This design was run with modified .lib files in place of the original ASAP7 PDK's. Gate delays, capacitances and power were changed (see the excerpt below), so these are not the results of the original ASAP7. The PDK's .lef, .gds and wire RC files are unchanged.

===== src/rtl/seq_divider32.sv =====
// Multi-cycle unsigned restoring divider: one quotient bit per clock, start/done handshake.
// Q, R and div_by_zero update only when an operation completes and hold until the next one does.
module seq_divider32 #(
  parameter int unsigned WIDTH = 32
) (
  input  logic             clk,
  input  logic             rst,
  input  logic             start,
  input  logic [WIDTH-1:0] N,
  input  logic [WIDTH-1:0] D,
  output logic [WIDTH-1:0] Q,
  output logic [WIDTH-1:0] R,
  output logic             busy,
  output logic             done,
  output logic             div_by_zero
);

  localparam int unsigned CW = $clog2(WIDTH);
  localparam logic [CW-1:0] CntInit = CW'(WIDTH - 1);

  typedef enum logic [1:0] {StIdle, StRun, StDone} state_e;

  state_e           r_state, w_state_next;
  logic [CW-1:0]    r_cnt;
  logic [WIDTH-1:0] r_quo, r_div, r_rem;
  logic [WIDTH-1:0] r_q, r_r;
  logic             r_dbz;

  logic [WIDTH-1:0] w_rem_sh, w_rem_next, w_quo_next;
  logic [WIDTH:0]   w_trial;
  logic             w_borrow;

  // One restoring step: shift in the next dividend bit, keep the difference if no borrow.
  always_comb begin
    w_rem_sh   = {r_rem[WIDTH-2:0], r_quo[WIDTH-1]};
    w_trial    = {1'b0, w_rem_sh} - {1'b0, r_div};
    w_borrow   = w_trial[WIDTH];
    w_rem_next = w_borrow ? w_rem_sh : w_trial[WIDTH-1:0];
    w_quo_next = {r_quo[WIDTH-2:0], ~w_borrow};
  end

  always_ff @(posedge clk or posedge rst) begin
    if (rst) begin
      r_state <= StIdle;
    end else begin
      r_state <= w_state_next;
    end
  end

  always_comb begin
    w_state_next = r_state;
    unique case (r_state)
      StIdle: begin
        if (start) begin
          w_state_next = (D == '0) ? StDone : StRun;
        end
      end
      StRun: begin
        if (r_cnt == '0) begin
          w_state_next = StDone;
        end
      end
      StDone:  w_state_next = StIdle;
      default: w_state_next = StIdle;
    endcase
  end

  always_ff @(posedge clk or posedge rst) begin
    if (rst) begin
      r_cnt <= '0;
      r_quo <= '0;
      r_div <= '0;
      r_rem <= '0;
      r_q   <= '0;
      r_r   <= '0;
      r_dbz <= 1'b0;
    end else begin
      unique case (r_state)
        StIdle: begin
          if (start) begin
            r_quo <= N;
            r_div <= D;
            r_rem <= '0;
            if (D == '0) begin
              r_q   <= '1;
              r_r   <= N;
              r_dbz <= 1'b1;
            end else begin
              r_cnt <= CntInit;
            end
          end
        end
        StRun: begin
          r_quo <= w_quo_next;
          r_rem <= w_rem_next;
          r_cnt <= r_cnt - 1'b1;
          if (r_cnt == '0) begin
            r_q   <= w_quo_next;
            r_r   <= w_rem_next;
            r_dbz <= 1'b0;
          end
        end
        default: ;
      endcase
    end
  end

  assign busy        = (r_state != StIdle);
  assign done        = (r_state == StDone);
  assign Q           = r_q;
  assign R           = r_r;
  assign div_by_zero = r_dbz;

endmodule


===== config.mk =====
export PLATFORM = asap7
export DESIGN_NAME = seq_divider32
export DESIGN_NICKNAME = d
export VERILOG_FILES = /design/src/rtl/seq_divider32.sv
export SDC_FILE = /design/constraint.sdc
export NUM_CORES = 1
export LEC_CHECK = 0
export CORE_MARGIN = 1.2
export CORE_UTILIZATION = 35
export CORNER = TC
export CTS_BUF_LIST = BUFx8_ASAP7_75t_R
export DETAILED_ROUTE_END_ITERATION = 8
export DONT_BUFFER_PORTS = 1
export GPL_ROUTABILITY_DRIVEN = 0
export PLACE_DENSITY = 0.61
export SYNTH_ARGS = -nofsm -noshare
export SYNTH_HDL_FRONTEND = slang
export SYNTH_SLANG_ARGS = --single-unit
export TC_NLDM_LIB_FILES = /design/modified/asap7sc7p5t_AO_RVT_TT_nldm_211120.lib /design/modified/asap7sc7p5t_INVBUF_RVT_TT_nldm_220122.lib /design/modified/asap7sc7p5t_OA_RVT_TT_nldm_211120.lib /design/modified/asap7sc7p5t_SIMPLE_RVT_TT_nldm_211120.lib /design/modified/asap7sc7p5t_SEQ_RVT_TT_nldm_220123.lib

===== constraint.sdc =====
# times in ps, capacitances in fF
create_clock -name clk -period 970 [get_ports clk]
set_input_delay 145.5 -clock clk [delete_from_list [all_inputs] [get_ports clk]]
set_output_delay 145.5 -clock clk [all_outputs]
set_load 1 [all_outputs]

===== asap7_excerpts/config.mk =====
# Some lines of asap7/config.mk
# The design's config.mk overrides what is set with ?=.
export DONT_USE_CELLS          = *x1p*_ASAP7* *xp*_ASAP7*
export DONT_USE_CELLS          += SDF* ICG*
export IO_PLACER_H             ?= M4
export IO_PLACER_V             ?= M5
export PLACE_DENSITY ?= 0.60
export MIN_ROUTING_LAYER       ?= M2
export MIN_CLK_ROUTING_LAYER   ?= M4
export MAX_ROUTING_LAYER       ?= M7

===== asap7_excerpts/tech.lef =====
# Some lines of asap7/lef/asap7_tech_1x_201209.lef
LAYER M2
  TYPE ROUTING ;
  DIRECTION HORIZONTAL ;
  WIDTH 0.018 ;
  PITCH 0.045 0.036 ;
END M2
LAYER M3
  TYPE ROUTING ;
  DIRECTION VERTICAL ;
  PITCH 0.036 ;
  WIDTH 0.018 ;
END M3
LAYER M4
  TYPE ROUTING ;
  DIRECTION HORIZONTAL ;
  PITCH 0.048 ;
  WIDTH 0.024 ;
END M4
LAYER M5
  TYPE ROUTING ;
  DIRECTION VERTICAL ;
  PITCH 0.048 ;
  WIDTH 0.024 ;
END M5
LAYER M6
  TYPE ROUTING ;
  DIRECTION HORIZONTAL ;
  PITCH 0.064 ;
  WIDTH 0.032 ;
END M6
LAYER M7
  TYPE ROUTING ;
  DIRECTION VERTICAL ;
  PITCH 0.064 ;
  WIDTH 0.032 ;
  TYPE ROUTING ;
  DIRECTION VERTICAL ;
END M7
# Some lines of asap7/lef/asap7sc7p5t_28_R_1x_220121a.lef
SITE asap7sc7p5t
  CLASS CORE ;
  SIZE 0.054 BY 0.270 ;
END asap7sc7p5t

===== asap7_excerpts/setRC.tcl =====
# Some lines of asap7/setRC.tcl
# kohm/um and fF/um, for estimates until the routed wires are extracted.
set_layer_rc -layer M2 -resistance 4.62311E-02 -capacitance 1.84542E-01
set_layer_rc -layer M3 -resistance 3.63251E-02 -capacitance 1.53955E-01
set_layer_rc -layer M4 -resistance 2.03083E-02 -capacitance 1.89434E-01
set_layer_rc -layer M5 -resistance 1.93005E-02 -capacitance 1.71593E-01
set_layer_rc -layer M6 -resistance 1.18619E-02 -capacitance 1.76146E-01
set_layer_rc -layer M7 -resistance 1.25311E-02 -capacitance 1.47030E-01
set_wire_rc -signal -resistance 3.23151E-02 -capacitance 1.73323E-01
set_wire_rc -clock -resistance 5.13971E-02 -capacitance 1.44549E-01

===== asap7_excerpts/modified/cells.lib =====
/* modified .lib (not the original values) */
/* Excerpt of the modified library that the flow read. It holds, for a selection of cell families,
   the type with the most instances after synthesis. Some cells of the worst setup path after
   synthesis are included. Some of that path's arcs have their delay table, with only the index
   points near the path's slews and loads. Of an arc's conditions, only those that set its delay on
   the path are kept. Further tables are examples, with their first few index points only. Units and
   nominal conditions, the same in each file, are given once. Other cells, attributes and tables are
   omitted. */
/* /design/modified/asap7sc7p5t_AO_RVT_TT_nldm_211120.lib (modified) */
library (asap7sc7p5t_AO_RVT_TT_nldm_211120) {
  delay_model : table_lookup;
  capacitive_load_unit (1,ff);
  leakage_power_unit : "1pW";
  time_unit : "1ps";
  voltage_unit : "1V";
  nom_voltage : 0.7;
  lu_table_template (delay_template_7x7_x1) {
    variable_1 : input_net_transition;
    variable_2 : total_output_net_capacitance;
  }
  cell (AO21x1_ASAP7_75t_R) {
    area : 0.08748;
    leakage_power () {
      value : 245.093;
    }
    pin (Y) {
      direction : output;
      function : "(A1 * A2) + (B)";
      max_capacitance : 46.08;
    }
    pin (A1) {
      direction : input;
      capacitance : 0.783995;
    }
    pin (A2) {
      direction : input;
      capacitance : 0.803728;
    }
    pin (B) {
      direction : input;
      capacitance : 0.804739;
    }
  }
  cell (AO221x1_ASAP7_75t_R) {
    area : 0.1458;
    pin (Y) {
      direction : output;
      function : "(A1 * A2) + (B1 * B2) + (C)";
      max_capacitance : 46.08;
      timing () {
        related_pin : "B1";
        timing_sense : positive_unate;
        timing_type : combinational;
        when : "(A1 * !A2 * B2 * !C)";
        cell_fall (delay_template_7x7_x1) {
          index_1 ("10, 20");
          index_2 ("1.44, 2.88, 5.76");
          values ( \
            "26.6451, 31.6252, 40.242", \
            "28.88, 33.8596, 42.5093" \
          );
        }
      }
    }
    pin (A1) {
      direction : input;
      capacitance : 0.665393;
    }
    pin (A2) {
      direction : input;
      capacitance : 0.617024;
    }
    pin (B1) {
      direction : input;
      capacitance : 0.730149;
    }
    pin (B2) {
      direction : input;
      capacitance : 0.683785;
    }
    pin (C) {
      direction : input;
      capacitance : 0.679138;
    }
  }
}
/* /design/modified/asap7sc7p5t_INVBUF_RVT_TT_nldm_220122.lib (modified) */
library (asap7sc7p5t_INVBUF_RVT_TT_nldm_211120) {
  lu_table_template (delay_template_7x7_x1) {
    variable_1 : input_net_transition;
    variable_2 : total_output_net_capacitance;
  }
  cell (BUFx12f_ASAP7_75t_R) {
    area : 0.26244;
    pin (Y) {
      direction : output;
      function : "A";
      max_capacitance : 368.64;
      timing () {
        related_pin : "A";
        timing_sense : positive_unate;
        timing_type : combinational;
        cell_rise (delay_template_7x7_x1) {
          index_1 ("20, 40");
          index_2 ("11.52, 23.04");
          values ( \
            "24.3613, 29.1814", \
            "29.6416, 34.5591" \
          );
        }
      }
    }
    pin (A) {
      direction : input;
      capacitance : 3.18632;
    }
  }
  cell (BUFx2_ASAP7_75t_R) {
    area : 0.0729;
    leakage_power () {
      value : 227.831;
    }
    pin (Y) {
      direction : output;
      function : "A";
      max_capacitance : 92.16;
    }
    pin (A) {
      direction : input;
      capacitance : 0.726619;
    }
  }
  cell (INVx1_ASAP7_75t_R) {
    area : 0.04374;
    leakage_power () {
      value : 91.5743;
    }
    pin (Y) {
      direction : output;
      function : "!A";
      max_capacitance : 46.08;
      timing () {
        related_pin : "A";
        timing_sense : negative_unate;
        timing_type : combinational;
        cell_rise (delay_template_7x7_x1) {
          index_1 ("20, 40");
          index_2 ("0.72, 1.44, 2.88, 5.76");
          values ( \
            "12.2888, 16.1847, 22.4345, 34.405", \
            "16.6313, 21.9405, 29.9303, 42.3596" \
          );
        }
      }
    }
    pin (A) {
      direction : input;
      capacitance : 0.669522;
    }
  }
}
/* /design/modified/asap7sc7p5t_OA_RVT_TT_nldm_211120.lib (modified) */
library (asap7sc7p5t_OA_RVT_TT_nldm_211120) {
  lu_table_template (delay_template_7x7_x1) {
    variable_1 : input_net_transition;
    variable_2 : total_output_net_capacitance;
  }
  power_lut_template (power_template_7x7_x1) {
    variable_1 : input_transition_time;
    variable_2 : total_output_net_capacitance;
  }
  cell (OA211x2_ASAP7_75t_R) {
    area : 0.11664;
    pin (Y) {
      direction : output;
      function : "(A1 * B * C) + (A2 * B * C)";
      max_capacitance : 92.16;
      timing () {
        related_pin : "A2";
        timing_sense : positive_unate;
        timing_type : combinational;
        cell_fall (delay_template_7x7_x1) {
          index_1 ("10, 20");
          index_2 ("1.44, 2.88, 5.76");
          values ( \
            "31.9004, 35.7402, 41.895", \
            "34.7197, 38.5553, 44.7179" \
          );
        }
      }
    }
    pin (A1) {
      direction : input;
      capacitance : 0.575949;
    }
    pin (A2) {
      direction : input;
      capacitance : 0.609951;
    }
    pin (B) {
      direction : input;
      capacitance : 0.464698;
    }
    pin (C) {
      direction : input;
      capacitance : 0.477256;
    }
  }
  cell (OA21x2_ASAP7_75t_R) {
    area : 0.10206;
    leakage_power () {
      value : 254.285;
    }
    pin (Y) {
      direction : output;
      function : "(A1 * B) + (A2 * B)";
      max_capacitance : 92.16;
      internal_power () {
        related_pin : "B";
        when : "(!A1 * A2)";
        rise_power (power_template_7x7_x1) {
          index_1 ("5, 10");
          index_2 ("1.44, 2.88, 5.76");
          values ( \
            "0.178497, 0.187123, 0.195875", \
            "0.174692, 0.183058, 0.192033" \
          );
        }
      }
    }
    pin (A1) {
      direction : input;
      capacitance : 0.654527;
    }
    pin (A2) {
      direction : input;
      capacitance : 0.690171;
    }
    pin (B) {
      direction : input;
      capacitance : 0.675732;
    }
  }
}
/* /design/modified/asap7sc7p5t_SIMPLE_RVT_TT_nldm_211120.lib (modified) */
library (asap7sc7p5t_SIMPLE_RVT_TT_nldm_211120) {
  lu_table_template (delay_template_7x7_x1) {
    variable_1 : input_net_transition;
    variable_2 : total_output_net_capacitance;
  }
  power_lut_template (power_template_7x7_x1) {
    variable_1 : input_transition_time;
    variable_2 : total_output_net_capacitance;
  }
  cell (AND2x2_ASAP7_75t_R) {
    area : 0.08748;
    leakage_power () {
      value : 265.121;
    }
    pin (Y) {
      direction : output;
      function : "(A * B)";
      max_capacitance : 92.16;
    }
    pin (A) {
      direction : input;
      capacitance : 0.695989;
    }
    pin (B) {
      direction : input;
      capacitance : 0.757904;
    }
  }
  cell (AND2x4_ASAP7_75t_R) {
    area : 0.1458;
    pin (Y) {
      direction : output;
      function : "(A * B)";
      max_capacitance : 184.32;
      timing () {
        related_pin : "B";
        timing_sense : positive_unate;
        timing_type : combinational;
        cell_rise (delay_template_7x7_x1) {
          index_1 ("20, 40, 80");
          index_2 ("2.88, 5.76");
          values ( \
            "31.5591, 36.3801", \
            "38.168, 43.1097", \
            "46.9462, 51.9368" \
          );
        }
      }
    }
    pin (A) {
      direction : input;
      capacitance : 1.47286;
    }
    pin (B) {
      direction : input;
      capacitance : 1.42044;
    }
  }
  cell (FAx1_ASAP7_75t_R) {
    area : 0.20412;
    pin (CON) {
      direction : output;
      function : "(!A * !B) + (!A * !CI) + (!B * !CI)";
      max_capacitance : 46.08;
      timing () {
        related_pin : "CI";
        timing_sense : negative_unate;
        timing_type : combinational;
        when : "(A * !B)";
        cell_fall (delay_template_7x7_x1) {
          index_1 ("10, 20");
          index_2 ("0.72, 1.44, 2.88");
          values ( \
            "20.5153, 26.0881, 37.0033", \
            "24.5509, 30.1588, 41.1971" \
          );
        }
      }
    }
    pin (SN) {
      direction : output;
      function : "(A * B * !CI) + (A * !B * CI) + (!A * B * CI) + (!A * !B * !CI)";
      max_capacitance : 46.08;
    }
    pin (A) {
      direction : input;
      capacitance : 1.73561;
    }
    pin (B) {
      direction : input;
      capacitance : 1.89687;
    }
    pin (CI) {
      direction : input;
      capacitance : 1.41974;
    }
  }
  cell (MAJx2_ASAP7_75t_R) {
    area : 0.13122;
    leakage_power () {
      value : 361.819;
    }
    pin (Y) {
      direction : output;
      function : "(A * B) + (A * C) + (B * C)";
      max_capacitance : 92.16;
    }
    pin (A) {
      direction : input;
      capacitance : 0.567737;
    }
    pin (B) {
      direction : input;
      capacitance : 1.07132;
    }
    pin (C) {
      direction : input;
      capacitance : 0.91106;
    }
  }
  cell (NAND2x1_ASAP7_75t_R) {
    area : 0.08748;
    leakage_power () {
      value : 191.595;
    }
    pin (Y) {
      direction : output;
      function : "(!A) + (!B)";
      max_capacitance : 46.08;
      timing () {
        related_pin : "A";
        timing_sense : negative_unate;
        timing_type : combinational;
        cell_rise (delay_template_7x7_x1) {
          index_1 ("5, 10");
          index_2 ("0.72, 1.44");
          values ( \
            "13.6978, 17.6105", \
            "15.9621, 20.0033" \
          );
        }
      }
    }
    pin (A) {
      direction : input;
      capacitance : 1.29714;
    }
    pin (B) {
      direction : input;
      capacitance : 1.29733;
    }
  }
  cell (NOR2x1_ASAP7_75t_R) {
    area : 0.08748;
    leakage_power () {
      value : 105.04;
    }
    pin (Y) {
      direction : output;
      function : "(!A * !B)";
      max_capacitance : 46.08;
    }
    pin (A) {
      direction : input;
      capacitance : 1.1015;
    }
    pin (B) {
      direction : input;
      capacitance : 1.1189;
    }
  }
  cell (NOR2x2_ASAP7_75t_R) {
    area : 0.1458;
    pin (Y) {
      direction : output;
      function : "(!A * !B)";
      max_capacitance : 92.16;
      timing () {
        related_pin : "B";
        timing_sense : negative_unate;
        timing_type : combinational;
        cell_rise (delay_template_7x7_x1) {
          index_1 ("20, 40");
          index_2 ("2.88, 5.76");
          values ( \
            "16.01, 21.7877", \
            "20.4957, 27.949" \
          );
        }
      }
    }
    pin (A) {
      direction : input;
      capacitance : 2.12387;
    }
    pin (B) {
      direction : input;
      capacitance : 2.25591;
    }
  }
  cell (OR3x1_ASAP7_75t_R) {
    area : 0.08748;
    leakage_power () {
      value : 144.228;
    }
    pin (Y) {
      direction : output;
      function : "(A) + (B) + (C)";
      max_capacitance : 46.08;
    }
    pin (A) {
      direction : input;
      capacitance : 0.834028;
    }
    pin (B) {
      direction : input;
      capacitance : 0.779817;
    }
    pin (C) {
      direction : input;
      capacitance : 0.780221;
    }
  }
  cell (OR4x1_ASAP7_75t_R) {
    area : 0.10206;
    pin (Y) {
      direction : output;
      function : "(A) + (B) + (C) + (D)";
      max_capacitance : 46.08;
      timing () {
        related_pin : "B";
        timing_sense : positive_unate;
        timing_type : combinational;
        cell_rise (delay_template_7x7_x1) {
          index_1 ("10, 20");
          index_2 ("0.72, 1.44, 2.88");
          values ( \
            "13.855, 16.5538, 21.6912", \
            "16.5691, 19.2756, 24.4291" \
          );
        }
      }
    }
    pin (A) {
      direction : input;
      capacitance : 0.840607;
    }
    pin (B) {
      direction : input;
      capacitance : 0.778116;
    }
    pin (C) {
      direction : input;
      capacitance : 0.772366;
    }
    pin (D) {
      direction : input;
      capacitance : 0.799797;
    }
  }
  cell (TIEHIx1_ASAP7_75t_R) {
    area : 0.04374;
    leakage_power () {
      value : 1.42047;
    }
    pin (H) {
      direction : output;
      function : "1";
    }
  }
  cell (XNOR2x2_ASAP7_75t_R) {
    area : 0.16038;
    leakage_power () {
      value : 324.056;
    }
    pin (Y) {
      direction : output;
      function : "(A * B) + (!A * !B)";
      max_capacitance : 92.16;
      timing () {
        related_pin : "A";
        timing_sense : positive_unate;
        timing_type : combinational;
        when : "B";
        cell_rise (delay_template_7x7_x1) {
          index_1 ("5, 10, 20");
          index_2 ("1.44, 2.88, 5.76");
          values ( \
            "22.3441, 26.115, 32.5908", \
            "23.5222, 27.2926, 33.7697", \
            "25.8161, 29.574, 36.027" \
          );
        }
      }
      internal_power () {
        related_pin : "B";
        when : "!A";
        rise_power (power_template_7x7_x1) {
          index_1 ("5, 10");
          index_2 ("1.44, 2.88, 5.76");
          values ( \
            "0.523969, 0.532356, 0.540597", \
            "0.519733, 0.527772, 0.535712" \
          );
        }
      }
    }
    pin (A) {
      direction : input;
      capacitance : 0.982382;
    }
    pin (B) {
      direction : input;
      capacitance : 0.949751;
    }
  }
}
/* /design/modified/asap7sc7p5t_SEQ_RVT_TT_nldm_220123.lib (modified) */
library (asap7sc7p5t_SEQ_RVT_TT_nldm_220123) {
  lu_table_template (delay_template_7x7) {
    variable_1 : input_net_transition;
    variable_2 : total_output_net_capacitance;
  }
  power_lut_template (passive_power_template_7x1) {
    variable_1 : input_transition_time;
  }
  cell (DFFASRHQNx1_ASAP7_75t_R) {
    area : 0.37908;
    leakage_power () {
      value : 346.266;
    }
    pin (QN) {
      direction : output;
      function : "IQN";
      max_capacitance : 46.08;
      timing () {
        related_pin : "CLK";
        timing_sense : non_unate;
        timing_type : rising_edge;
        cell_fall (delay_template_7x7) {
          index_1 ("5, 10");
          index_2 ("0.72, 1.44, 2.88");
          values ( \
            "66.4417, 73.8289, 85.3644", \
            "68.6153, 76.0195, 87.5607" \
          );
        }
      }
    }
    pin (CLK) {
      direction : input;
      capacitance : 0.629543;
      internal_power () {
        when : "(!D * !RESETN * !SETN * !QN)";
        rise_power (passive_power_template_7x1) {
          index_1 ("5, 10, 20");
          values ( \
            "0.400521, 0.396162, 0.388842" \
          );
        }
      }
    }
    pin (D) {
      direction : input;
      capacitance : 0.763883;
    }
    pin (RESETN) {
      direction : input;
      capacitance : 1.00611;
    }
    pin (SETN) {
      direction : input;
      capacitance : 1.46805;
    }
    ff (IQN,IQNN) {
      clear : "!SETN";
      clocked_on : "CLK";
      next_state : "!D";
      preset : "!RESETN";
    }
  }
}

The following results are with the modified .lib, not the original.
* Yosys cells after proc, flatten, opt, wreduce, memory -nomap -nowiden
Cells that the tools add are included.
Cells by class: add/subtract/negate cells 2, equality and inequality tests 6, multiplexer cells 24, bitwise logic cells 1, reduce and logical (&&, ||, !) cells 10
Operator list (count):
- $mux W32 | 8
- $pmux W32 S2 | 3
- $pmux W31 S2 | 1
- $sub A32 B32 Y33 | 1
- $logic_not A32 Y1 | 1
- $mux W31 | 1
- $mux W5 | 2
- $pmux W5 S2 | 1
- $ne A2 B2 Y1 const B | 4
- $mux W2 | 3
- $reduce_and A2 Y1 | 3
- $logic_not A5 Y1 | 1
- $sub A5 B1 Y5 const B | 1
- $pmux W2 S2 | 1
- $reduce_and A4 Y1 | 1
- $reduce_bool A2 Y1 | 2
- $mux W1 | 3
- $reduce_and A3 Y1 | 1
- $eq A2 B1 Y1 const B | 1
- $eq A2 B2 Y1 const B | 1
- $logic_not A2 Y1 | 1
- $pmux W1 S2 | 1
- $not A1 Y1 | 1
Word-level totals: register bits 167, output and inout port bits 67, word-level logic and storage cells 51

* Logic depth before layout (Yosys ltp)
depth in word-level cells 4, mapped depth 13, depth with buffers taken out 12

* Least setup slack after synthesis
OpenSTA, ideal clock, no wires.
path type flip-flop to flip-flop, start reg r_div[0], end reg r_r[25] (netlist: R[25]), library setup time 34.7 ps, arrival time 499.7 ps, data required time 935.3 ps, path slack 435.6 ps, stages on the path, launching flop included 14, buffers on the path 1, period minus slack after synthesis 534.4 ps, cell sequence DFFASRHQNx1 > INVx1 > AND2x2 > FAx1 > MAJx2 > OA211x2 > AO221x1 > AO211x2 > AND3x4 > NOR2x2 > AND2x4 > BUFx12f > OR4x1 > AND4x2
Between the ends: word-level cells in the longest chain between the ends 4
RTL lines:
- from (decl) | line 25 | logic [WIDTH-1:0] r_quo, r_div, r_rem;
- from (signal assigned) | line 72 | r_div <= '0;
- from (signal assigned) | line 82 | r_div <= D;
- $sub A32 B32 Y33 | line 36 | w_trial = {1'b0, w_rem_sh} - {1'b0, r_div};
- $mux W32 | line 38 | w_rem_next = w_borrow ? w_rem_sh : w_trial[WIDTH-1:0];
- $mux W32 | line 97 | if (r_cnt == '0) begin
- $pmux W32 S2 | line 78 | unique case (r_state)
- to (signal assigned) | line 99 | r_r <= w_rem_next;
- to (decl) | line 26 | logic [WIDTH-1:0] r_q, r_r;
No other way between the ends. The select of a mux whose other input is x is not followed. A chain may end at the register's enable or synchronous reset.

* Worst setup path in the final report
start reg r_state[0], end reg r_r[25] (netlist: R[25])
Between the ends: word-level cells in the longest chain between the ends 3
RTL lines:
- from (decl) | line 23 | state_e r_state, w_state_next;
- from (signal assigned) | line 44 | r_state <= StIdle;
- from (signal assigned) | line 46 | r_state <= w_state_next;
- $eq A2 B1 Y1 or $logic_not A2 Y1 (tied branches) | line 78
- $ne A2 B2 Y1 (no line) or $reduce_bool A2 Y1 (tied branches)
- $reduce_and A4 Y1 (no line)
Parallel ways exist; a longest one is shown, timed or not.

* The excerpt's cells in the synthesized netlist
Cells by type:
- DFFASRHQNx1 | count 167, area of all instances 63.306 µm²
- INVx1 | count 121, area of all instances 5.293 µm²
- OA21x2 | count 85, area of all instances 8.675 µm²
- AND2x2 | count 70, area of all instances 6.124 µm²
- AO21x1 | count 69, area of all instances 6.036 µm²
- NAND2x1 | count 46, area of all instances 4.024 µm²
- XNOR2x2 | count 44, area of all instances 7.057 µm²
- BUFx2 | count 43, area of all instances 3.135 µm²
- OR3x1 | count 32, area of all instances 2.799 µm²
- MAJx2 | count 21, area of all instances 2.756 µm²
- OA211x2 | count 19, area of all instances 2.216 µm²
- OR4x1 | count 12, area of all instances 1.225 µm²
- AO221x1 | count 11, area of all instances 1.604 µm²
- NOR2x1 | count 8, area of all instances 0.700 µm²
- AND2x4 | count 4, area of all instances 0.583 µm²
- BUFx12f | count 1, area of all instances 0.262 µm²
- FAx1 | count 1, area of all instances 0.204 µm²
- NOR2x2 | count 1, area of all instances 0.146 µm²
- TIEHIx1 | count 1, area of all instances 0.044 µm²
- other types (30) | count 264, area of all instances 34.117 µm²
- all cells | count 1020, area of all instances 150.305 µm²

* Slew, load and delay along the worst setup path after synthesis
OpenSTA, ideal clock, no wires.
Start of the path: path type flip-flop to flip-flop, launch clock arrival 0.0 ps
Arc by arc:
- DFFASRHQNx1 | arc CLK->QN, transitions rise->fall, input transition 0.0 ps, load capacitance 1.31 fF, cell delay 70.3 ps, arrival at the output 70.3 ps
- INVx1 | arc A->Y, transitions fall->rise, input transition 33.8 ps, load capacitance 2.15 fF, cell delay 23.8 ps, arrival at the output 94.2 ps
- AND2x2 | arc B->Y, transitions rise->rise, input transition 28.6 ps, load capacitance 1.42 fF, cell delay 35.4 ps, arrival at the output 129.6 ps
- FAx1 | arc CI->CON, transitions rise->fall, input transition 17.1 ps, load capacitance 1.88 fF, cell delay 32.4 ps, arrival at the output 162.0 ps
- MAJx2 | arc C->Y, transitions fall->fall, input transition 54.6 ps, load capacitance 1.30 fF, cell delay 51.1 ps, arrival at the output 213.1 ps
- OA211x2 | arc A2->Y, transitions fall->fall, input transition 16.8 ps, load capacitance 2.11 fF, cell delay 35.6 ps, arrival at the output 248.7 ps
- AO221x1 | arc B1->Y, transitions fall->fall, input transition 17.4 ps, load capacitance 3.28 fF, cell delay 34.5 ps, arrival at the output 283.2 ps
- AO211x2 | arc A1->Y, transitions fall->fall, input transition 24.2 ps, load capacitance 3.71 fF, cell delay 27.6 ps, arrival at the output 310.7 ps
- AND3x4 | arc B->Y, transitions fall->fall, input transition 15.3 ps, load capacitance 5.04 fF, cell delay 43.0 ps, arrival at the output 353.7 ps
- NOR2x2 | arc B->Y, transitions fall->rise, input transition 21.1 ps, load capacitance 4.99 fF, cell delay 20.6 ps, arrival at the output 374.2 ps
- AND2x4 | arc B->Y, transitions rise->rise, input transition 28.1 ps, load capacitance 5.35 fF, cell delay 38.4 ps, arrival at the output 412.7 ps
- BUFx12f | arc A->Y, transitions rise->rise, input transition 24.2 ps, load capacitance 13.58 fF, cell delay 26.3 ps, arrival at the output 439.0 ps
- OR4x1 | arc B->Y, transitions rise->rise, input transition 17.0 ps, load capacitance 0.79 fF, cell delay 16.0 ps, arrival at the output 455.0 ps
- AND4x2 | arc B->Y, transitions rise->rise, input transition 9.8 ps, load capacitance 0.76 fF, cell delay 44.7 ps, arrival at the output 499.7 ps
End of the path: arrival time 499.7 ps, data required time 935.3 ps, path slack 435.6 ps

The following results are with the modified .lib, not the original.
==> impl_metrics.yaml <==
die:
  rows: 76
  die_w_um: 23.1
  start_util: 0.355
  fp.dieH_um: 23.1
  coreArea_um2: 423
  ioPinCount: 134
  dieArea_um2: 535
power_and_ir_drop:
  combPwrFrac: 0.540
  leakagePower_nw: 184
  p_sw_mw: 0.666
  ir_drop_uv: 3780
  p_int_mw: 0.969
  p_seq_frac: 0.350
  pwr-share-clk: 0.110
  powerDensity_nw_per_um2: 9930
  p_sw_frac: 0.407
  finalPower_mw: 1.63
timing:
  whs_ps: 51.5
  setup_tns_ps: 0
  worst_slew_pin_slew_ps: 240
  rsz0062_at_grt: "false"
  min_period_ps: 665
  drv_slew: 0
  setup_ws_ps: 305
  relSlewSlack: 0.251
  hold_violations: 0
  finalClockSkew_ps: 8.02
  fin_crit_sh: 0.685
  finalSetupViolCount: 0
  max_freq_ghz: 1.50
critical_path:
  rr_startpoint: "r_state[0]"
  path_class: "reg2reg"
  worst_setup_path_start_kind: "flop"
  worstPathCellList: "INVx3 > NAND2x1 > AO21x2 > AND2x2 > OAI21x1 > INVx2 > OA211x2 > NAND2x1 > AND4x2"
  cp_common_cell: "NAND2x1"
  cpMaxStageDelayCell: "DFFASRHQNx1"
  cp_num_buf_inv: 2
  cp_data_required_time_ps: 1027
  r2r_cells: 9
  critPathTopFamily: "buffers and inverters"
  critPathArrivalTime_ps: 722
  r2r_slack_ps: 305
  cp-end-kind: "flop"
  worstPathMaxFanout: 31
  worstReg2RegEnd: "R[25]"
  max_stage_delay_ps: 130
grt:
  grt_overflow: 0
  first_global_vias: 9082
  grtUsageTotal: 0.0803
  grt_max_degree: 71
  grt_pass1_wl_mm: 5.34
routing:
  vias_per_cell: 7.64
  firstDrtPassIters: 4
  first_iter_violations: 339
  wl_per_cell_um: 2.69
  vias: 10200
  drc_errors: 0
  routed_wirelength_mm: 3.58
  antenna_left: 0
run:
  cap_violations: 0
logic_synthesis:
  yosys_warnings: 1
  ys_seq_area_frac: 0.421
  synth_common_cells: "DFFASRHQNx1 (167), INVx1 (121), OA21x2 (85)"
  syn_inst: 1020
  ys.flop_type: "DFFASRHQNx1"
  syn_area_um2: 150
  synth.distinct_cells: 49
  netlist_top_cells_area: "DFFASRHQNx1 (42%), OA21x2 (5.8%), XNOR2x2 (4.7%)"
  yosysTopAreaCellShare: 0.421
  yosysMostFrequentCell: "DFFASRHQNx1"
  async_reset_ff_frac: 1.00
  ys_ff_latch: 167
  synth_area_leader_cell: "DFFASRHQNx1"
  syn_avg_cell_area_um2: 0.147
cts:
  cts_tree: "done"
  cts.clk_slew.worst_paths_ps: 24
  cts_buffer_depth: 2
  cts_buffers: 17
  ctsResizeCount: 0
  cts_num_sinks: 167
  postCtsSetupBuffers: 0
  htreeDepth: 4
  root_buffer: "BUFx8"
  postCtsHoldBufs: 0
  insertion_delay_ps: 81
placed_design:
  io_buffers: 0
  place_ws_ps: 308
  post-dp-hpwl_mm: 2.75
outcome:
  outcome: "finished clean"
worst_hold_path:
  hold_class: "in2async"
final_layout:
  nets: 1234
  diodes: 0
  area_growth_pct: 9.54
  drive_gt1_frac: 0.293
registers in the layout (all words and copies together) (netlist names):
| name | flops |
|---|---|
| r_rem | 31 |
| r_div | 32 |
| r_state | 2 |
| div_by_zero | 1 |
| r_quo | 32 |
| Q | 32 |
| r_cnt | 5 |
| R | 32 |
worst reg2reg max path: stages, from the launching register on:
cell and delay [ps]:
DFFASRHQNx1 130, INVx3 77, NAND2x1 41, AO21x2 39
AND2x2 36, OAI21x1 48, INVx2 117, OA211x2 85
NAND2x1 20, AND4x2 48
how the worst max path moves through the flow:
stage	from	endpoint	cells past startpoint	slack [ps]
floorplan	rst	Q[0]	1	172
global placement	r_state[0]	R[26]	9	316
detailed placement	r_state[0]	R[26]	9	308
CTS	r_state[0]	R[30]	9	316
global route	r_state[0]	R[25]	9	288
finish	r_state[0]	R[25]	9	305
layout make-up:
type / count / area (um^2)
fillers: 2062 / 259
multi-input cells: 677 / 77.4
flip-flops and latches: 167 / 63.3
tie cells: 167 / 7.30
inverters: 125 / 5.60
well taps: 152 / 4.43
clock buffers: 17 / 2.97
clock inverters: 15 / 2.46
repair buffers: 11 / 1.14
stage by stage:
stage	std cells	util	instance area (um^2)
floorplan	1186	-	158
global placement	1299	0.376	159
detailed placement	1299	0.376	159
CTS	1331	0.389	165
global route	1331	0.389	165
finish	1331	0.389	165
cell usage in the layout (no fill, tap or decap), drive strengths merged, types with 3 or more instances in the layout:
cell	Yosys	routed
AND2	74	74
AND3	31	31
AND4	7	7
AO21	70	70
AO22	5	5
AO221	12	12
AO32	26	26
AOI21	16	16
AOI211	3	3
AOI22	47	47
BUF	50	28
CKINVDC	0	4
DFFASRHQN	167	167
INV	125	136
MAJ	21	21
NAND2	47	47
NOR2	9	9
OA21	85	85
OA211	19	19
OA22	5	5
OAI21	18	18
OAI22	28	28
OR2	24	24
OR3	32	32
OR4	12	12
OR5	3	3
TIEHI	1	167
XNOR2	63	63
XOR2	12	12
logic make-up (layout without fill, tap and decap cells):
kind of cell	after synthesis	count (layout)	share of synthesized area
AO/OA/AOI/OAI	340	340	0.265
AND/OR/NAND/NOR	240	240	0.148
buffers and inverters	175	168	0.0634
flip-flops	167	167	0.421
XOR/XNOR	75	75	0.0819
adder cells (fa/ha/maj)	22	22	0.0197
other	1	167	0.000291
metal layers:
| metal | global-route usage | up-vias | wire (um) |
|---|---|---|---|
| M1 | - | 3663 | - |
| M2 | 0.202 | 5835 | 1500 |
| M3 | 0.142 | 588 | 1590 |
| M4 | 0.0294 | 87 | 373 |
| M5 | 0.0238 | 0 | 117 |
| M6 | 0 | 0 | 0 |
| M7 | 0 | - | 0 |
power by group through the flow:
stage | Combinational [mW] | Clock (mW) | Sequential (mW)
floorplan | 0.828 | 0 | 0.566
global placement | 0.880 | 0 | 0.582
detailed placement | 0.883 | 0 | 0.582
CTS | 0.885 | 0.182 | 0.573
global route | 0.918 | 0.189 | 0.579
finish | 0.883 | 0.179 | 0.572
(Power assumes the default switching activity.)
